`src/rtl/wb_progmem_banks_if.sv`:
```
// Wishbone classic slave bus carried between the management SoC and wb_progmem_banks.
interface wb_progmem_banks_if;
  logic        wbs_cyc_i;
  logic        wbs_stb_i;
  logic        wbs_we_i;
  logic [3:0]  wbs_sel_i;
  logic [31:0] wbs_adr_i;
  logic [31:0] wbs_dat_i;
  logic        wbs_ack_o;
  logic [31:0] wbs_dat_o;

  modport master (
    output wbs_cyc_i, wbs_stb_i, wbs_we_i, wbs_sel_i, wbs_adr_i, wbs_dat_i,
    input  wbs_ack_o, wbs_dat_o
  );

  modport slave (
    input  wbs_cyc_i, wbs_stb_i, wbs_we_i, wbs_sel_i, wbs_adr_i, wbs_dat_i,
    output wbs_ack_o, wbs_dat_o
  );
endinterface

```
`src/rtl/wb_progmem_banks.sv`:
```
// Wishbone window onto NUM_BANKS 1rw1r program-memory macros, core fetch port and RUN/WP control.
// Define PROGMEM_CHECKSUM_EN to add a running checksum of committed writes at control + 4.
module wb_progmem_banks #(
  parameter int          NUM_BANKS = 2,
  parameter int          BANK_AW   = 9,
  parameter logic [31:0] BASE_ADDR = 32'h3000_0000,
  parameter int          BSEL_W    = 1
) (
  input  logic                        wb_clk_i,
  input  logic                        wb_rst_i,
  wb_progmem_banks_if.slave           wbs,
  output logic [NUM_BANKS-1:0]        bank_csb0,
  output logic                        bank_web0,
  output logic [3:0]                  bank_wmask0,
  output logic [BANK_AW-1:0]          bank_addr0,
  output logic [31:0]                 bank_din0,
  input  logic [32*NUM_BANKS-1:0]     bank_dout0,
  output logic [NUM_BANKS-1:0]        bank_csb1,
  output logic [BANK_AW-1:0]          bank_addr1,
  input  logic [32*NUM_BANKS-1:0]     bank_dout1,
  input  logic                        core_req,
  input  logic [BANK_AW+BSEL_W-1:0]   core_addr,
  output logic [31:0]                 core_data,
  output logic                        core_valid,
  output logic                        core_rst_o
);

  localparam int               CMP_LO      = BANK_AW + BSEL_W + 3;
  localparam logic [BSEL_W:0]  NUM_BANKS_W = (BSEL_W + 1)'(NUM_BANKS);

  typedef enum logic [1:0] {
    ST_IDLE = 2'd0,
    ST_MEM  = 2'd1,
    ST_WAIT = 2'd2,
    ST_ACK  = 2'd3
  } state_t;

  state_t               state_r, next_state_s;

  logic                 hit_s, ctrl_sel_s, bank_ok_s, ctrl_reg_s;
  logic [BSEL_W-1:0]    bus_bank_s;
  logic [BANK_AW-1:0]   bus_word_s;
  logic [31:0]          ctrl_rdata_s;

  logic                 ack_r;
  logic [31:0]          dat_o_r, dat_o_s;
  logic [NUM_BANKS-1:0] csb0_r, csb0_s;
  logic                 web0_r, web0_s;
  logic [3:0]           wmask0_r, wmask0_s;
  logic [BANK_AW-1:0]   addr0_r, addr0_s;
  logic [31:0]          din0_r, din0_s;
  logic [BSEL_W-1:0]    bank_r, bank_s;
  logic                 we_r, we_s;
  logic                 run_r, run_s, wp_r, wp_s, core_rst_r;

  logic [BSEL_W-1:0]    fetch_bank_s, fetch_bank_r;
  logic                 fetch_go_s, fetch_valid_r;
  logic                 unused_s;

  function automatic logic [NUM_BANKS-1:0] bank_sel_n(input logic [BSEL_W-1:0] b);
    logic [NUM_BANKS-1:0] m;
    for (int k = 0; k < NUM_BANKS; k++) begin
      m[k] = (b != BSEL_W'(k));
    end
    return m;
  endfunction

  function automatic logic [31:0] bank_word(input logic [32*NUM_BANKS-1:0] d,
                                            input logic [BSEL_W-1:0]      b);
    logic [31:0] w;
    w = 32'h0;
    for (int k = 0; k < NUM_BANKS; k++) begin
      w = w | ({32{b == BSEL_W'(k)}} & d[32*k +: 32]);
    end
    return w;
  endfunction

  assign hit_s      = wbs.wbs_cyc_i & wbs.wbs_stb_i &
                      (wbs.wbs_adr_i[31:CMP_LO] == BASE_ADDR[31:CMP_LO]);
  assign ctrl_sel_s = wbs.wbs_adr_i[CMP_LO-1];
  assign bus_bank_s = wbs.wbs_adr_i[BANK_AW+BSEL_W+1:BANK_AW+2];
  assign bus_word_s = wbs.wbs_adr_i[BANK_AW+1:2];
  assign bank_ok_s  = ({1'b0, bus_bank_s} < NUM_BANKS_W);
  assign unused_s   = ^wbs.wbs_adr_i[1:0];

`ifdef PROGMEM_CHECKSUM_EN
  logic [31:0] cks_r;
  logic        cks_add_s, cks_clr_s;

  function automatic logic [31:0] byte_masked(input logic [31:0] d, input logic [3:0] m);
    return d & {{8{m[3]}}, {8{m[2]}}, {8{m[1]}}, {8{m[0]}}};
  endfunction

  assign ctrl_reg_s   = ~wbs.wbs_adr_i[2];
  assign ctrl_rdata_s = wbs.wbs_adr_i[2] ? cks_r : {30'h0, wp_r, run_r};
`else
  assign ctrl_reg_s   = 1'b1;
  assign ctrl_rdata_s = {30'h0, wp_r, run_r};
`endif

  // Bus FSM state register.
  always_ff @(posedge wb_clk_i or posedge wb_rst_i) begin
    if (wb_rst_i) begin
      state_r <= ST_IDLE;
    end else begin
      state_r <= next_state_s;
    end
  end

  // Bus FSM next-state decode; every transaction runs to ACK even if cyc drops.
  always_comb begin
    next_state_s = state_r;
    case (state_r)
      ST_IDLE: begin
        if (hit_s) begin
          if (!ctrl_sel_s && bank_ok_s) begin
            next_state_s = ST_MEM;
          end else begin
            next_state_s = ST_ACK;
          end
        end else begin
          next_state_s = ST_IDLE;
        end
      end
      ST_MEM:  next_state_s = ST_WAIT;
      ST_WAIT: next_state_s = ST_ACK;
      ST_ACK:  next_state_s = ST_IDLE;
      default: next_state_s = ST_IDLE;
    endcase
  end

  // Next values of the registered bus, macro port-0 and control outputs.
  always_comb begin
    csb0_s   = '1;
    web0_s   = 1'b1;
    wmask0_s = wmask0_r;
    addr0_s  = addr0_r;
    din0_s   = din0_r;
    dat_o_s  = dat_o_r;
    bank_s   = bank_r;
    we_s     = we_r;
    run_s    = run_r;
    wp_s     = wp_r;
`ifdef PROGMEM_CHECKSUM_EN
    cks_add_s = 1'b0;
    cks_clr_s = 1'b0;
`endif
    case (state_r)
      ST_IDLE: begin
        if (hit_s && ctrl_sel_s) begin
          if (wbs.wbs_we_i && ctrl_reg_s && wbs.wbs_sel_i[0]) begin
            run_s = wbs.wbs_dat_i[0];
            wp_s  = wbs.wbs_dat_i[1];
`ifdef PROGMEM_CHECKSUM_EN
            cks_clr_s = wbs.wbs_dat_i[2];
`endif
          end else if (!wbs.wbs_we_i) begin
            dat_o_s = ctrl_rdata_s;
          end else begin
            dat_o_s = dat_o_r;
          end
        end else if (hit_s && !bank_ok_s) begin
          if (!wbs.wbs_we_i) begin
            dat_o_s = 32'h0;
          end else begin
            dat_o_s = dat_o_r;
          end
        end else if (hit_s) begin
          // A protected write still strobes the macro, but as a read whose data is dropped.
          csb0_s   = bank_sel_n(bus_bank_s);
          web0_s   = ~(wbs.wbs_we_i & ~wp_r);
          wmask0_s = wbs.wbs_sel_i;
          addr0_s  = bus_word_s;
          din0_s   = wbs.wbs_dat_i;
          bank_s   = bus_bank_s;
          we_s     = wbs.wbs_we_i;
`ifdef PROGMEM_CHECKSUM_EN
          cks_add_s = wbs.wbs_we_i & ~wp_r;
`endif
        end else begin
          csb0_s = '1;
        end
      end
      ST_WAIT: begin
        if (!we_r) begin
          dat_o_s = bank_word(bank_dout0, bank_r);
        end else begin
          dat_o_s = dat_o_r;
        end
      end
      default: begin
        csb0_s = '1;
      end
    endcase
  end

  // Registered bus, port-0 and control outputs.
  always_ff @(posedge wb_clk_i or posedge wb_rst_i) begin
    if (wb_rst_i) begin
      ack_r      <= 1'b0;
      dat_o_r    <= 32'h0;
      csb0_r     <= '1;
      web0_r     <= 1'b1;
      wmask0_r   <= 4'h0;
      addr0_r    <= '0;
      din0_r     <= 32'h0;
      bank_r     <= '0;
      we_r       <= 1'b0;
      run_r      <= 1'b0;
      wp_r       <= 1'b0;
      core_rst_r <= 1'b1;
    end else begin
      ack_r      <= (next_state_s == ST_ACK);
      dat_o_r    <= dat_o_s;
      csb0_r     <= csb0_s;
      web0_r     <= web0_s;
      wmask0_r   <= wmask0_s;
      addr0_r    <= addr0_s;
      din0_r     <= din0_s;
      bank_r     <= bank_s;
      we_r       <= we_s;
      run_r      <= run_s;
      wp_r       <= wp_s;
      core_rst_r <= ~run_r;
    end
  end

`ifdef PROGMEM_CHECKSUM_EN
  // Checksum of committed writes; a clear wins over an accumulate.
  always_ff @(posedge wb_clk_i or posedge wb_rst_i) begin
    if (wb_rst_i) begin
      cks_r <= 32'h0;
    end else if (cks_clr_s) begin
      cks_r <= 32'h0;
    end else if (cks_add_s) begin
      cks_r <= cks_r + byte_masked(wbs.wbs_dat_i, wbs.wbs_sel_i);
    end else begin
      cks_r <= cks_r;
    end
  end
`endif

  // The fetch strobe must reach the macro in the request cycle, so port 1 is driven combinationally.
  assign fetch_bank_s = core_addr[BANK_AW+BSEL_W-1:BANK_AW];
  assign fetch_go_s   = core_req & run_r & ({1'b0, fetch_bank_s} < NUM_BANKS_W);
  assign bank_csb1    = fetch_go_s ? bank_sel_n(fetch_bank_s) : '1;
  assign bank_addr1   = fetch_go_s ? core_addr[BANK_AW-1:0] : '0;

  // Fetch pipeline stage: remembers which bank answers in the next cycle.
  always_ff @(posedge wb_clk_i or posedge wb_rst_i) begin
    if (wb_rst_i) begin
      fetch_valid_r <= 1'b0;
      fetch_bank_r  <= '0;
    end else begin
      fetch_valid_r <= fetch_go_s;
      fetch_bank_r  <= fetch_go_s ? fetch_bank_s : fetch_bank_r;
    end
  end

  assign core_data = fetch_valid_r ? bank_word(bank_dout1, fetch_bank_r) : 32'h0;
  assign core_valid = fetch_valid_r;
  assign core_rst_o = core_rst_r;

  assign wbs.wbs_ack_o = ack_r;
  assign wbs.wbs_dat_o = dat_o_r;
  assign bank_csb0     = csb0_r;
  assign bank_web0     = web0_r;
  assign bank_wmask0   = wmask0_r;
  assign bank_addr0    = addr0_r;
  assign bank_din0     = din0_r;

endmodule

```
`src/flat_wrapper.sv`:
```
// flat-port wrapper written by rule: the top's interface ports become plain ports
module wb_progmem_banks_flat 
#(
  parameter int          NUM_BANKS = 2,
  parameter int          BANK_AW   = 9,
  parameter logic [31:0] BASE_ADDR = 32'h3000_0000,
  parameter int          BSEL_W    = 1
)
  (wb_clk_i, wb_rst_i, bank_csb0, bank_web0, bank_wmask0, bank_addr0, bank_din0, bank_dout0, bank_csb1, bank_addr1, bank_dout1, core_req, core_addr, core_data, core_valid, core_rst_o, wbs_wbs_cyc_i, wbs_wbs_stb_i, wbs_wbs_we_i, wbs_wbs_sel_i, wbs_wbs_adr_i, wbs_wbs_dat_i, wbs_wbs_ack_o, wbs_wbs_dat_o);
  wb_progmem_banks_if wbs_i ();
  input  logic wb_clk_i;
  input  logic wb_rst_i;
  output logic [NUM_BANKS-1:0] bank_csb0;
  output logic bank_web0;
  output logic [3:0] bank_wmask0;
  output logic [BANK_AW-1:0] bank_addr0;
  output logic [31:0] bank_din0;
  input  logic [32*NUM_BANKS-1:0] bank_dout0;
  output logic [NUM_BANKS-1:0] bank_csb1;
  output logic [BANK_AW-1:0] bank_addr1;
  input  logic [32*NUM_BANKS-1:0] bank_dout1;
  input  logic core_req;
  input  logic [BANK_AW+BSEL_W-1:0] core_addr;
  output logic [31:0] core_data;
  output logic core_valid;
  output logic core_rst_o;
  input wire logic [$bits(wbs_i.wbs_cyc_i)-1:0] wbs_wbs_cyc_i;
  input wire logic [$bits(wbs_i.wbs_stb_i)-1:0] wbs_wbs_stb_i;
  input wire logic [$bits(wbs_i.wbs_we_i)-1:0] wbs_wbs_we_i;
  input wire logic [$bits(wbs_i.wbs_sel_i)-1:0] wbs_wbs_sel_i;
  input wire logic [$bits(wbs_i.wbs_adr_i)-1:0] wbs_wbs_adr_i;
  input wire logic [$bits(wbs_i.wbs_dat_i)-1:0] wbs_wbs_dat_i;
  output wire logic [$bits(wbs_i.wbs_ack_o)-1:0] wbs_wbs_ack_o;
  output wire logic [$bits(wbs_i.wbs_dat_o)-1:0] wbs_wbs_dat_o;
  assign wbs_i.wbs_cyc_i = wbs_wbs_cyc_i;
  assign wbs_i.wbs_stb_i = wbs_wbs_stb_i;
  assign wbs_i.wbs_we_i = wbs_wbs_we_i;
  assign wbs_i.wbs_sel_i = wbs_wbs_sel_i;
  assign wbs_i.wbs_adr_i = wbs_wbs_adr_i;
  assign wbs_i.wbs_dat_i = wbs_wbs_dat_i;
  assign wbs_wbs_ack_o = wbs_i.wbs_ack_o;
  assign wbs_wbs_dat_o = wbs_i.wbs_dat_o;
  wb_progmem_banks #(.NUM_BANKS(NUM_BANKS), .BANK_AW(BANK_AW), .BASE_ADDR(BASE_ADDR), .BSEL_W(BSEL_W)) u_core (.wb_clk_i(wb_clk_i), .wb_rst_i(wb_rst_i), .wbs(wbs_i), .bank_csb0(bank_csb0), .bank_web0(bank_web0), .bank_wmask0(bank_wmask0), .bank_addr0(bank_addr0), .bank_din0(bank_din0), .bank_dout0(bank_dout0), .bank_csb1(bank_csb1), .bank_addr1(bank_addr1), .bank_dout1(bank_dout1), .core_req(core_req), .core_addr(core_addr), .core_data(core_data), .core_valid(core_valid), .core_rst_o(core_rst_o));
endmodule
```
`config.mk`:
```
export PLATFORM = asap7
export DESIGN_NAME = wb_progmem_banks_flat
export DESIGN_NICKNAME = d
export VERILOG_FILES = /design/src/rtl/wb_progmem_banks_if.sv /design/src/rtl/wb_progmem_banks.sv /design/src/flat_wrapper.sv
export SDC_FILE = /design/constraint.sdc
export NUM_CORES = 1
export LEC_CHECK = 0
export BUFFER_PORTS_ARGS = -buffer_cell BUFx2_ASAP7_75t_R
export CORE_MARGIN = 1.2
export CORE_UTILIZATION = 43
export CORNER = WC
export CTS_CLUSTER_SIZE = 8
export DETAILED_ROUTE_END_ITERATION = 7
export PLACE_DENSITY = 0.8
export SLEW_MARGIN = 10
export SYNTH_ARGS = -nofsm -noshare
export SYNTH_HDL_FRONTEND = slang
export SYNTH_SLANG_ARGS = --single-unit
```
`constraint.sdc`:
```
# times in ps, capacitances in fF
create_clock -name wb_clk_i -period 575 [get_ports wb_clk_i]
set_input_delay 28.75 -clock wb_clk_i [delete_from_list [all_inputs] [get_ports wb_clk_i]]
set_output_delay 28.75 -clock wb_clk_i [all_outputs]
set_load 0.5 [all_outputs]
```
-- Word-level counts from Yosys, hierarchy flattened
Cells that the tools add are included.
- output and inout bits: 126
- logic and storage cells: 66
- bits in registers: 90
- input bits: 212
- reduce and logical (&&, ||, !) cells: 7
- bitwise logic cells: 18
- multiplexer cells: 17
- equal/unequal tests: 9
- operator list (kind ; number):
    two-way mux 32 bit ; 5
    AND 32 bit ; 4
    OR 32 bit ; 2
    one-hot mux 32 bit (2 select lines) ; 1
    equality test 19 x 17 -> 1 bit (second input constant) ; 1
    two-way mux 2 bit ; 6
    two-way mux 9 bit ; 1
    NOT 1 bit ; 8
    one-hot mux 2 bit (4 select lines) ; 1
    equality test 2 bit (second input constant) ; 3
    != test 2 bit (second input constant) ; 3
    AND reduction 3 bit ; 2
    AND reduction 5 bit ; 1
    AND 1 bit ; 4
    two-way mux 1 bit ; 3
    equality test 2 x 1 -> 1 bit (second input constant) ; 1
    logical AND 1 bit ; 2
    zero test 2 bit ; 1
    != test 2 x 1 -> 1 bit (second input constant) ; 1
    nonzero test 2 bit ; 1

-- Longest topological paths before layout
Gate-level depths: netlist of run 1.
- depth after elaboration: 6
- gate-level depth with buffers: 9
- gate-level depth less buffers: 5

-- Worst setup path after synthesis of run 1
No wires, ideal clock.
- path kind: reg2reg
- start point: register u_core.state_r[0]
- end point: register u_core.addr0_r[0], in the netlist u_core.bank_addr0[0]
- period minus slack after synthesis: 418.6 ps
- cell stages (with the launch flop): 10
- buffers on the path: 4
- setup time: 34.0 ps
- path slack: 156.4 ps
- data required time: 541.0 ps
- arrival time: 384.6 ps
- path through: DFFASRHQNx1 BUFx2 AND2x2 NAND2x1 OR5x1 BUFx3 BUFx12f BUFx12f NAND2x1 OA21x2
- cells in the longest elaborated chain, start to end: 2
- RTL lines (element ; line ; text):
    start: declaration ; wb_progmem_banks.sv:38 ; state_t state_r, next_state_s;
    start signal: assignment ; wb_progmem_banks.sv:106 ; state_r <= next_state_s;
    zero test 2 bit ; wb_progmem_banks.sv:148 ; case (state_r)
    AND reduction 3 bit (no source line) ; n/a ;
    end signal: assignment ; wb_progmem_banks.sv:218 ; addr0_r <= addr0_s;
    end: declaration ; wb_progmem_banks.sv:50 ; logic [BANK_AW-1:0] addr0_r, addr0_s;
No other way between the ends.
A chain may end at the register's enable or synchronous reset.

-- Worst setup path after layout of run 1
- start point: register u_core.state_r[1]
- end point: register u_core.dat_o_r[10], in the netlist u_core.wbs.wbs_dat_o[10]
- cells in the longest elaborated chain, start to end: 3
- elaborated cells on any way between the ends: 9
- classes of those cells: 5 x eq/ne; 1 x mux; 3 x reduce/logical
- RTL lines (element ; line ; text):
    equality test 2 bit or zero test 2 bit (tied branches) ; wb_progmem_banks.sv:148 ;
    != test 2 bit (no source line), or another cell as far along ; n/a ;
    AND reduction 5 bit (no source line) ; n/a ;
    end signal: assignment ; wb_progmem_banks.sv:214 ; dat_o_r <= dat_o_s;
    end: declaration ; wb_progmem_banks.sv:46 ; logic [31:0] dat_o_r, dat_o_s;
Several ways; a longest one is shown, not always the timed one.

==> run_summary.xml, run 1 <==
<?xml version="1.0" encoding="UTF-8"?>
<metrics>
  <group name="clock_tree">
    <metric name="cts.root.buffer_cell" unit="">BUFx4_ASAP7_75t_R</metric>
    <metric name="path_clk_slew" unit="ps">41</metric>
    <metric name="number_of_levels_in_the_clock_h_tree" unit="">3</metric>
    <metric name="postCtsSetupBuffers" unit="">0</metric>
    <metric name="clockBufferDepth" unit="">2</metric>
    <metric name="cts_inserted_buffers" unit="">9</metric>
    <metric name="insertion_delay" unit="ps">97</metric>
    <metric name="numClockSinks" unit="">90</metric>
    <metric name="cts_tree" unit="">built</metric>
  </group>
  <group name="worst_setup_path">
    <metric name="start_kind" unit="">flip-flop</metric>
    <metric name="worst-endpoint-arrival" unit="ps">575</metric>
    <metric name="timing.critical_path.to_type" unit="">flip-flop</metric>
    <metric name="path_class" unit="">reg2reg</metric>
    <metric name="critical_path.max_fanout" unit="">21</metric>
    <metric name="crit_required" unit="ps">643</metric>
  </group>
  <group name="logic_synthesis">
    <metric name="synth.yosys.seq_area_share" unit="">0.430</metric>
    <metric name="syn-instance-count" unit="">634</metric>
    <metric name="synth.lib_cells_used.distinct" unit="">24</metric>
    <metric name="synth_area" unit="um^2">79.4</metric>
    <metric name="yosysWarnings" unit="">1</metric>
    <metric name="ys_ff_latch" unit="">90</metric>
    <metric name="postSynthAreaPerCell" unit="um^2">0.125</metric>
  </group>
  <group name="grt">
    <metric name="maximum_number_of_pins_on_one_net_before_global_route_repair" unit="">66</metric>
    <metric name="grt_overflow_total" unit="">0</metric>
    <metric name="grt_pass1_wl" unit="um">3780</metric>
    <metric name="grt_resource_usage_total" unit="">0.113</metric>
    <metric name="first_global_vias" unit="">7373</metric>
  </group>
  <group name="status">
    <metric name="status" unit="">complete, no violations</metric>
  </group>
  <group name="timing">
    <metric name="final_max_slew_viol_count" unit="">0</metric>
    <metric name="period_needed" unit="ps">507</metric>
    <metric name="setup_violations" unit="">0</metric>
    <metric name="finalHoldViolations" unit="">0</metric>
    <metric name="worstMarginPinSlew" unit="ps">244</metric>
    <metric name="setup_total_negative_slack" unit="ps">0</metric>
    <metric name="slew_headroom" unit="">0.236</metric>
    <metric name="grt_setup_unrepaired" unit="">no</metric>
    <metric name="final.period_utilization" unit="">0.883</metric>
    <metric name="worst_clock_skew" unit="ps">6.84</metric>
    <metric name="max_freq" unit="MHz">1970</metric>
  </group>
  <group name="finish">
    <metric name="commonest_cells_after_routing_fill_and_taps_aside" unit="">BUFx2_ASAP7_75t_R (441), AO21x1_ASAP7_75t_R (120), AND2x2_ASAP7_75t_R (102)</metric>
    <metric name="synthToLayoutAreaGrowth" unit="%">47.6</metric>
    <metric name="antenna_cells" unit="">0</metric>
    <metric name="finish.utilization" unit="">0.656</metric>
    <metric name="nets" unit="">1349</metric>
    <metric name="post_route_cells_drive_above_1_share" unit="">0.548</metric>
    <metric name="fillCellCount" unit="">943</metric>
    <metric name="layout_commonest_cell" unit="">BUFx2_ASAP7_75t_R</metric>
    <metric name="final_cells" unit="">1240</metric>
  </group>
  <group name="floorplanning">
    <metric name="fp.dieW" unit="um">16.0</metric>
    <metric name="ios" unit="">338</metric>
    <metric name="rows" unit="">49</metric>
    <metric name="floorplan.core_area" unit="um^2">179</metric>
    <metric name="initial_core_util" unit="">0.444</metric>
    <metric name="die-area" unit="um^2">256</metric>
    <metric name="die_y" unit="um">16.0</metric>
  </group>
  <group name="drt">
    <metric name="drtAntennaViolNets" unit="">0</metric>
    <metric name="drt_pass1_iterations" unit="">4</metric>
    <metric name="via_per_inst" unit="">6.18</metric>
    <metric name="wire_per_inst" unit="um">1.95</metric>
    <metric name="drt_iter0_markers" unit="">178</metric>
    <metric name="detailroute.via_count" unit="">7661</metric>
    <metric name="route.final.wire_length" unit="um">2420</metric>
    <metric name="drc" unit="">0</metric>
  </group>
  <group name="placement">
    <metric name="gp_congestion" unit="">0.574</metric>
    <metric name="place_hpwl" unit="um">1770</metric>
    <metric name="placed_cells_incl_taps" unit="">1124</metric>
    <metric name="port_buffers" unit="">335</metric>
  </group>
  <group name="run">
    <metric name="cap_viol_max_count" unit="">0</metric>
  </group>
  <group name="pwr">
    <metric name="p_per_area" unit="mW/mm^2">2840</metric>
    <metric name="p_leak" unit="nW">1440</metric>
    <metric name="totalPowerFinal" unit="mW">0.333</metric>
    <metric name="ir_drop" unit="mV">1.40</metric>
  </group>
  <group name="worst_hold_path">
    <metric name="min_path_type" unit="">in2async</metric>
  </group>
</metrics>
[state kept, by name (all words and copies together) (netlist names)]
name                  cells
u_core.bank_din0         32
u_core.wbs.wbs_dat_o     32
u_core.bank_addr0         9
u_core.bank_wmask0        4
u_core.bank_csb0          2
u_core.state_r            2
u_core.bank_r             1
u_core.bank_web0          1
u_core.core_rst_o         1
u_core.core_valid         1
u_core.fetch_bank_r       1
u_core.run_r              1
u_core.wbs.wbs_ack_o      1
u_core.we_r               1
u_core.wp_r               1
[stage by stage]
| step | setup slack [ps] | instance area, um^2 | hold slack (ps) |
|---|---|---|---|
| after global routing | 46.2 | 117 | 2.95 |
| after floorplan | 156 | 83.3 | 19.7 |
| after detailed placement | 76.8 | 108 | 50.3 |
| after global placement | 78.8 | 108 | 49.6 |
| after CTS | 71.6 | 117 | 0.704 |
| final | 67.5 | 117 | 3.97 |
[power by group]
group	switching, mW	internal, mW
Clock	0.0519	0.0362
Combinational	0.0648	0.0561
Sequential	0.00348	0.119
Total	0.120	0.211
[routing by layer]
| layer | routed length [um] | GRT usage | share of wire | vias up |
|---|---|---|---|---|
| M7 | 0 | 0 | 0 | - |
| M6 | 0 | 0 | 0 | 0 |
| M5 | 198 | 0.0535 | 0.082 | 0 |
| M4 | 335 | 0.0589 | 0.14 | 186 |
| M3 | 1060 | 0.205 | 0.44 | 650 |
| M2 | 822 | 0.242 | 0.34 | 3863 |
| M1 | - | - | - | 2962 |
[repair_timing]
item / 4_1_cts / 5_1_grt
hold endpoints to repair: 115 / 1
gates resized for setup: 0 / 0
setup endpoints to repair: 0 / 0
hold buffers: 99 / 1
[critical path, stage by stage (launching register included)]
cell and delay, ps:
DFFASRHQNx1_ASAP7_75t_R 120, INVx2_ASAP7_75t_R 71, NOR2x1_ASAP7_75t_R 46, OAI21x1_ASAP7_75t_R 84, BUFx3_ASAP7_75t_R 84, AO21x1_ASAP7_75t_R 42, AO21x1_ASAP7_75t_R 25
[layout make-up]
| class | count | area (um^2) | share of cell area |
|---|---|---|---|
| Clock buffer | 12 | 1.34 | 0.0114 |
| Clock inverter | 4 | 0.612 | 0.00523 |
| Inverter | 98 | 4.34 | 0.0371 |
| Multi-Input combinational cell | 399 | 36.8 | 0.315 |
| Sequential cell | 90 | 34.1 | 0.291 |
| Tap cell | 98 | 2.86 | 0.0244 |
| Tie cell | 90 | 3.94 | 0.0336 |
| Timing Repair Buffer | 449 | 33.1 | 0.283 |
[worst paths after layout]
| check | start | end | slack [ps] | depth (start not counted) |
|---|---|---|---|---|
| setup / recovery | u_core.state_r[1]$_DFF_PP0_ | u_core.wbs.wbs_dat_o[10]$_DFFE_PP0P_ | 68 | 6 |
| hold / removal | wb_rst_i | u_core.wbs.wbs_dat_o[12]$_DFFE_PP0P_ | 4 | 3 |
| setup reg to reg | u_core.state_r[1]$_DFF_PP0_ | u_core.wbs.wbs_dat_o[10]$_DFFE_PP0P_ | 68 | 6 |
| hold reg to reg | u_core.wbs.wbs_dat_o[0]$_DFFE_PP0P_ | u_core.wbs.wbs_dat_o[0]$_DFFE_PP0P_ | 85 | 1 |
| max in group asynchronous | wb_rst_i | u_core.bank_addr0[1]$_DFFE_PP0P_ | 403 | 4 |
| min in group wb_clk_i | wbs_wbs_dat_i[16] | u_core.bank_din0[16]$_DFFE_PP0P_ | 10 | 4 |
[logic make-up (layout without fill, tap and decap cells)]
kind of cell / Yosys count / after routing / share of synthesized area
AO/OA/AOI/OAI: 184 / 184 / 0.218
buffers and inverters: 144 / 563 / 0.105
AND/OR/NAND/NOR: 215 / 215 / 0.246
other: 1 / 90 / 0.000551
flip-flops: 90 / 90 / 0.430
[Yosys cell counts]
cell type / n / area [um^2]
BUFx2_ASAP7_75t_R: 32 / 2.33
AND2x2_ASAP7_75t_R: 102 / 8.92
AO221x1_ASAP7_75t_R: 1 / 0.146
OA21x2_ASAP7_75t_R: 52 / 5.31
OR2x2_ASAP7_75t_R: 3 / 0.262
TIEHIx1_ASAP7_75t_R: 1 / 0.0437
AOI21x1_ASAP7_75t_R: 3 / 0.350
NAND3x1_ASAP7_75t_R: 2 / 0.321
OAI22x1_ASAP7_75t_R: 2 / 0.292
AO32x1_ASAP7_75t_R: 1 / 0.117
AND3x1_ASAP7_75t_R: 9 / 0.787
BUFx12f_ASAP7_75t_R: 3 / 0.787
INVx1_ASAP7_75t_R: 98 / 4.29
OAI21x1_ASAP7_75t_R: 3 / 0.350
AO21x1_ASAP7_75t_R: 120 / 10.5
AND4x1_ASAP7_75t_R: 29 / 2.96
NAND2x1_ASAP7_75t_R: 53 / 4.64
OR5x1_ASAP7_75t_R: 3 / 0.350
DFFASRHQNx1_ASAP7_75t_R: 90 / 34.1
BUFx3_ASAP7_75t_R: 11 / 0.962
OR4x1_ASAP7_75t_R: 6 / 0.612
NOR2x1_ASAP7_75t_R: 4 / 0.350
OR3x1_ASAP7_75t_R: 4 / 0.350
OA211x2_ASAP7_75t_R: 2 / 0.233
(Power assumes the default switching activity.)
==> run 2: changes to the inputs <==
GPL_TIMING_DRIVEN = 0   (was default)
==> run_summary.xml, run 2 (same netlist as run 1, synthesis figures left out) <==
<?xml version="1.0" encoding="UTF-8"?>
<metrics>
  <group name="grt">
    <metric name="grt_pass1_wl" unit="um">3790</metric>
    <metric name="grt_resource_usage_total" unit="">0.113</metric>
    <metric name="grt_overflow_total" unit="">0</metric>
    <metric name="first_global_vias" unit="">7343</metric>
    <metric name="maximum_number_of_pins_on_one_net_before_global_route_repair" unit="">37</metric>
  </group>
  <group name="worst_setup_path">
    <metric name="reg2reg_setup_slack" unit="ps">120</metric>
    <metric name="timing.critical_path.to_type" unit="">flip-flop</metric>
    <metric name="worst-endpoint-arrival" unit="ps">528</metric>
    <metric name="reg2reg_from" unit="">u_core.state_r[0]$_DFF_PP0_</metric>
    <metric name="path_class" unit="">reg2reg</metric>
    <metric name="timing.reg2reg.worst_path_depth" unit="">8</metric>
    <metric name="timing.rr.end" unit="">u_core.bank_wmask0[1]$_DFFE_PP0P_</metric>
    <metric name="start_kind" unit="">flip-flop</metric>
    <metric name="startpoint_of_the_worst_setup_timing_path" unit="">u_core.state_r[0]$_DFF_PP0_</metric>
    <metric name="crit_required" unit="ps">648</metric>
    <metric name="critical_path.max_fanout" unit="">10</metric>
  </group>
  <group name="finish">
    <metric name="commonest_cells_after_routing_fill_and_taps_aside" unit="">BUFx2_ASAP7_75t_R (469), AO21x1_ASAP7_75t_R (120), AND2x2_ASAP7_75t_R (102)</metric>
    <metric name="nets" unit="">1384</metric>
    <metric name="post_route_cells_drive_above_1_share" unit="">0.560</metric>
    <metric name="antenna_cells" unit="">0</metric>
    <metric name="synthToLayoutAreaGrowth" unit="%">51.5</metric>
    <metric name="layout_commonest_cell" unit="">BUFx2_ASAP7_75t_R</metric>
    <metric name="fillCellCount" unit="">959</metric>
  </group>
  <group name="floorplanning">
    <metric name="ios" unit="">338</metric>
    <metric name="rows" unit="">49</metric>
    <metric name="die-area" unit="um^2">256</metric>
    <metric name="fp.dieW" unit="um">16.0</metric>
    <metric name="die_y" unit="um">16.0</metric>
    <metric name="floorplan.core_area" unit="um^2">179</metric>
    <metric name="initial_core_util" unit="">0.444</metric>
  </group>
  <group name="clock_tree">
    <metric name="clockBufferDepth" unit="">2</metric>
    <metric name="numClockSinks" unit="">90</metric>
    <metric name="cts_repair_resize_count" unit="">0</metric>
    <metric name="postCtsSetupBuffers" unit="">0</metric>
    <metric name="number_of_levels_in_the_clock_h_tree" unit="">3</metric>
    <metric name="path_clk_slew" unit="ps">39</metric>
    <metric name="cts_inserted_buffers" unit="">9</metric>
    <metric name="insertion_delay" unit="ps">95</metric>
    <metric name="cts.root.buffer_cell" unit="">BUFx4_ASAP7_75t_R</metric>
    <metric name="holdBufCountCts" unit="">101</metric>
    <metric name="cts_tree" unit="">built</metric>
  </group>
  <group name="timing">
    <metric name="setup_violations" unit="">0</metric>
    <metric name="hold_ws" unit="ps">6.89</metric>
    <metric name="grt_setup_unrepaired" unit="">no</metric>
    <metric name="worstMarginPinSlew" unit="ps">88.0</metric>
    <metric name="finalHoldViolations" unit="">0</metric>
    <metric name="period_needed" unit="ps">455</metric>
    <metric name="final.period_utilization" unit="">0.791</metric>
    <metric name="max_freq" unit="MHz">2200</metric>
    <metric name="worst_clock_skew" unit="ps">6.18</metric>
    <metric name="setup_total_negative_slack" unit="ps">0</metric>
    <metric name="final_max_slew_viol_count" unit="">0</metric>
    <metric name="slew_headroom" unit="">0.725</metric>
  </group>
  <group name="pwr">
    <metric name="p_per_area" unit="mW/mm^2">2770</metric>
    <metric name="p_leak" unit="nW">1510</metric>
    <metric name="totalPowerFinal" unit="mW">0.333</metric>
    <metric name="ir_drop" unit="mV">1.44</metric>
  </group>
  <group name="placement">
    <metric name="place_hpwl" unit="um">1900</metric>
    <metric name="gp_congestion" unit="">0.589</metric>
    <metric name="port_buffers" unit="">335</metric>
  </group>
  <group name="drt">
    <metric name="detailroute.via_count" unit="">7811</metric>
    <metric name="drc" unit="">0</metric>
    <metric name="route.final.wire_length" unit="um">2460</metric>
    <metric name="drtAntennaViolNets" unit="">0</metric>
    <metric name="via_per_inst" unit="">6.13</metric>
    <metric name="drt_iter0_markers" unit="">132</metric>
    <metric name="wire_per_inst" unit="um">1.93</metric>
    <metric name="drt_pass1_iterations" unit="">3</metric>
  </group>
  <group name="worst_hold_path">
    <metric name="hp-start" unit="">core_req</metric>
    <metric name="timing.hold.worst_endpoint" unit="">u_core.fetch_bank_r$_DFFE_PP0P_</metric>
    <metric name="min_path_type" unit="">in2reg</metric>
    <metric name="number_of_cells_on_the_worst_hold_path" unit="">4</metric>
  </group>
  <group name="run">
    <metric name="cap_viol_max_count" unit="">0</metric>
  </group>
  <group name="status">
    <metric name="status" unit="">complete, no violations</metric>
  </group>
</metrics>
run 2: cell types whose count changed in the layout (fill, tap and decap cells not counted), moves of 2 or more:
cell	before	now
BUFx3_ASAP7_75t_R	5	11
BUFx6f_ASAP7_75t_R	4	0
BUFx16f_ASAP7_75t_R	0	2
BUFx2_ASAP7_75t_R	441	469
INVx4_ASAP7_75t_R	1	3
BUFx12f_ASAP7_75t_R	0	3
BUFx8_ASAP7_75t_R	2	0
run 2: through the flow:
step | setup slack (ps) | cell area [um^2] | util | std cells
final | 120 | 120 | 0.673 | 1274
after global routing | 102 | 120 | 0.673 | 1274
after CTS | 122 | 120 | 0.673 | 1274
after detailed placement | 126 | 111 | 0.623 | 1158
after global placement | 126 | 111 | 0.619 | 1156
after floorplan | 156 | 83.3 | - | 723
run 2: area by class of cell:
class,count,area (um^2),area share
tap,98,2.86,0.0238
timing repair buffer,438,32.4,0.270
buffer,46,4.08,0.0339
sequential,90,34.1,0.284
multi-input combinational,399,36.8,0.306
tie,90,3.94,0.0327
clock buffer,10,0.991,0.00824
inverter,98,4.33,0.0360
clock inverter,5,0.685,0.00570
run 2: worst max-delay path, stage by stage, from the launching register on:
cell	delay [ps]
DFFASRHQNx1_ASAP7_75t_R	87
BUFx2_ASAP7_75t_R	45
AND2x2_ASAP7_75t_R	56
NAND2x1_ASAP7_75t_R	18
OR5x1_ASAP7_75t_R	60
BUFx3_ASAP7_75t_R	40
BUFx2_ASAP7_75t_R	55
NAND2x1_ASAP7_75t_R	30
OA21x2_ASAP7_75t_R	39
run 2: worst max path at each step:
stage / to / slack, ps
floorplan: u_core.bank_addr0[0]$_DFFE_PP0P_ / 156
global placement: u_core.bank_addr0[1]$_DFFE_PP0P_ / 126
detailed placement: u_core.bank_addr0[0]$_DFFE_PP0P_ / 126
CTS: u_core.bank_addr0[2]$_DFFE_PP0P_ / 122
global route: core_data[29] / 102
finish: u_core.bank_wmask0[1]$_DFFE_PP0P_ / 120
run 2: metal layers:
metal	wire [um]	share of wire	vias to the layer above	global-route usage
M3	1080	0.44	677	0.208
M1	-	-	3031	-
M2	843	0.34	3913	0.248
M5	186	0.076	0	0.0507
M7	0	0	-	0
M4	348	0.14	190	0.0533
M6	0	0	0	0
run 2: where the power goes:
group          leakage, nW  internal, mW  switching (mW)
registers              235         0.119         0.00324
logic                 1250        0.0641          0.0674
clock network         23.7        0.0276          0.0506
total                 1510         0.210           0.121
==> run 3: changes to the inputs <==
clock period = 400 ps   (was 575 ps; I/O delays follow)
==> run_summary.xml, run 3 (same netlist as run 1, synthesis figures left out) <==
<?xml version="1.0" encoding="UTF-8"?>
<metrics>
  <group name="clock_tree">
    <metric name="cts_tree" unit="">built</metric>
    <metric name="numClockSinks" unit="">90</metric>
    <metric name="cts_inserted_buffers" unit="">9</metric>
    <metric name="cts.root.buffer_cell" unit="">BUFx4_ASAP7_75t_R</metric>
    <metric name="insertion_delay" unit="ps">97</metric>
    <metric name="path_clk_slew" unit="ps">41</metric>
    <metric name="number_of_levels_in_the_clock_h_tree" unit="">3</metric>
    <metric name="clockBufferDepth" unit="">2</metric>
  </group>
  <group name="finish">
    <metric name="synthToLayoutAreaGrowth" unit="%">63.4</metric>
    <metric name="fillCellCount" unit="">873</metric>
    <metric name="commonest_cells_after_routing_fill_and_taps_aside" unit="">BUFx2_ASAP7_75t_R (472), AO21x1_ASAP7_75t_R (120), INVx1_ASAP7_75t_R (94)</metric>
    <metric name="post_route_cells_drive_above_1_share" unit="">0.600</metric>
    <metric name="antenna_cells" unit="">0</metric>
    <metric name="finish.utilization" unit="">0.726</metric>
    <metric name="nets" unit="">1437</metric>
    <metric name="layout_commonest_cell" unit="">BUFx2_ASAP7_75t_R</metric>
  </group>
  <group name="drt">
    <metric name="via_per_inst" unit="">6.21</metric>
    <metric name="drc" unit="">0</metric>
    <metric name="drt_pass1_iterations" unit="">4</metric>
    <metric name="wire_per_inst" unit="um">2.04</metric>
    <metric name="route.final.wire_length" unit="um">2710</metric>
    <metric name="detailroute.via_count" unit="">8252</metric>
    <metric name="drtAntennaViolNets" unit="">0</metric>
    <metric name="drt_iter0_markers" unit="">150</metric>
  </group>
  <group name="placement">
    <metric name="gp_congestion" unit="">0.569</metric>
    <metric name="port_buffers" unit="">335</metric>
    <metric name="place_hpwl" unit="um">1910</metric>
  </group>
  <group name="timing">
    <metric name="setup_violations" unit="">53</metric>
    <metric name="final.period_utilization" unit="">1.04</metric>
    <metric name="layout_setup_ws" unit="ps">-15.2</metric>
    <metric name="grt_setup_unrepaired" unit="">yes</metric>
    <metric name="period_needed" unit="ps">415</metric>
    <metric name="hold_ws" unit="ps">4.32</metric>
    <metric name="finalHoldViolations" unit="">0</metric>
    <metric name="worst_clock_skew" unit="ps">6.65</metric>
    <metric name="worstMarginPinSlew" unit="ps">106</metric>
    <metric name="slew_headroom" unit="">0.668</metric>
    <metric name="setup_total_negative_slack" unit="ps">-435</metric>
    <metric name="final_max_slew_viol_count" unit="">0</metric>
    <metric name="max_freq" unit="MHz">2410</metric>
  </group>
  <group name="worst_setup_path">
    <metric name="start_kind" unit="">flip-flop</metric>
    <metric name="worst-endpoint-arrival" unit="ps">395</metric>
    <metric name="timing.critical_path.to_type" unit="">output port</metric>
    <metric name="reg2reg_setup_slack" unit="ps">-11</metric>
    <metric name="crit_required" unit="ps">380</metric>
    <metric name="path_class" unit="">reg2out</metric>
    <metric name="critical_path.max_fanout" unit="">10</metric>
  </group>
  <group name="pwr">
    <metric name="p_leak" unit="nW">1730</metric>
    <metric name="p_per_area" unit="mW/mm^2">3940</metric>
    <metric name="ir_drop" unit="mV">1.93</metric>
  </group>
  <group name="floorplanning">
    <metric name="die-area" unit="um^2">256</metric>
    <metric name="ios" unit="">338</metric>
    <metric name="fp.dieW" unit="um">16.0</metric>
    <metric name="rows" unit="">49</metric>
    <metric name="die_y" unit="um">16.0</metric>
    <metric name="floorplan.core_area" unit="um^2">179</metric>
    <metric name="initial_core_util" unit="">0.444</metric>
  </group>
  <group name="grt">
    <metric name="grt_overflow_total" unit="">0</metric>
    <metric name="grt_resource_usage_total" unit="">0.120</metric>
    <metric name="first_global_vias" unit="">7799</metric>
    <metric name="maximum_number_of_pins_on_one_net_before_global_route_repair" unit="">28</metric>
    <metric name="grt_pass1_wl" unit="um">3970</metric>
  </group>
  <group name="status">
    <metric name="status" unit="">finished with violations</metric>
    <metric name="violations_in_the_final_reports" unit="">negative setup slack</metric>
  </group>
  <group name="run">
    <metric name="cap_viol_max_count" unit="">0</metric>
  </group>
  <group name="worst_hold_path">
    <metric name="min_path_type" unit="">in2reg</metric>
  </group>
</metrics>
==> run 3: cell count changes in the layout (fill, tap and decap cells not counted), sizes merged <==
cell     delta
BUF        +54
CKINVDC     -1
INV         +1
==> run 3: path summary, 6_finish.rpt <==
kind,endpoint,depth (start not counted),from
setup / recovery,core_data[8],6,u_core.fetch_bank_r$_DFFE_PP0P_
hold / removal,u_core.bank_csb0[0]$_DFF_PP1_,5,wbs_wbs_adr_i[11]
setup reg to reg,u_core.we_r$_DFFE_PP0P_,8,u_core.state_r[1]$_DFF_PP0_
hold reg to reg,u_core.wbs.wbs_dat_o[0]$_DFFE_PP0P_,1,u_core.wbs.wbs_dat_o[0]$_DFFE_PP0P_
max in group asynchronous,u_core.bank_csb0[0]$_DFF_PP1_,7,wb_rst_i
min in group asynchronous,u_core.bank_din0[16]$_DFFE_PP0P_,6,wb_rst_i
==> run 3: layout make-up <==
type                            count  area (um^2)  share of cell area
Inverter                           98         4.39              0.0338
Timing Repair Buffer              491         38.0               0.293
Clock buffer                       11         1.17             0.00900
Sequential cell                    90         34.1               0.263
Multi-Input combinational cell    399         39.4               0.303
Tie cell                           90         3.94              0.0304
Clock inverter                      5        0.467             0.00360
Buffer                             46         5.34              0.0412
Tap cell                           98         2.86              0.0220
==> run 3: power breakdown <==
| group | total, mW | internal [mW] | switching [mW] |
|---|---|---|---|
| sequential | 0.176 | 0.171 | 0.00464 |
| clock | 0.120 | 0.0459 | 0.0739 |
| combinational | 0.216 | 0.111 | 0.104 |
==> run 3: per-layer routing <==
layer	global-route usage	wire length [um]	vias up
M7	0	0	-
M6	0	0	0
M5	0.0554	212	0
M4	0.0616	386	214
M3	0.225	1250	720
M2	0.248	862	4180
M1	-	-	3138
==> run 3: critical path: stages (launching register included) <==
cell	delay [ps]
DFFASRHQNx1_ASAP7_75t_R	98
BUFx6f_ASAP7_75t_R	47
BUFx12f_ASAP7_75t_R	33
AND2x2_ASAP7_75t_R	30
AO21x1_ASAP7_75t_R	33
AND2x2_ASAP7_75t_R	30
BUFx3_ASAP7_75t_R	26
==> run 3: what timing repair did <==
item / in CTS / in global routing
setup buffers: 7 / 0
resized for setup: 95 / 35
gates cloned: 5 / 0
hold endpoints to repair: 90 / 28
hold buffers: 117 / 24
setup endpoints to repair: 112 / 86
pin swaps: 19 / 1
==> run 3: stage by stage <==
stage / cells / power (mW) / worst slack, ps / cell area, um^2
after floorplan: 723 / 0.298 / -0.251 / 83.4
final: 1328 / 0.511 / -15.2 / 130
after CTS: 1304 / 0.507 / -18.2 / 126
after detailed placement: 1159 / 0.360 / -41.3 / 112
after global placement: 1156 / 0.357 / -40.9 / 111
after global routing: 1328 / 0.528 / -29.5 / 130
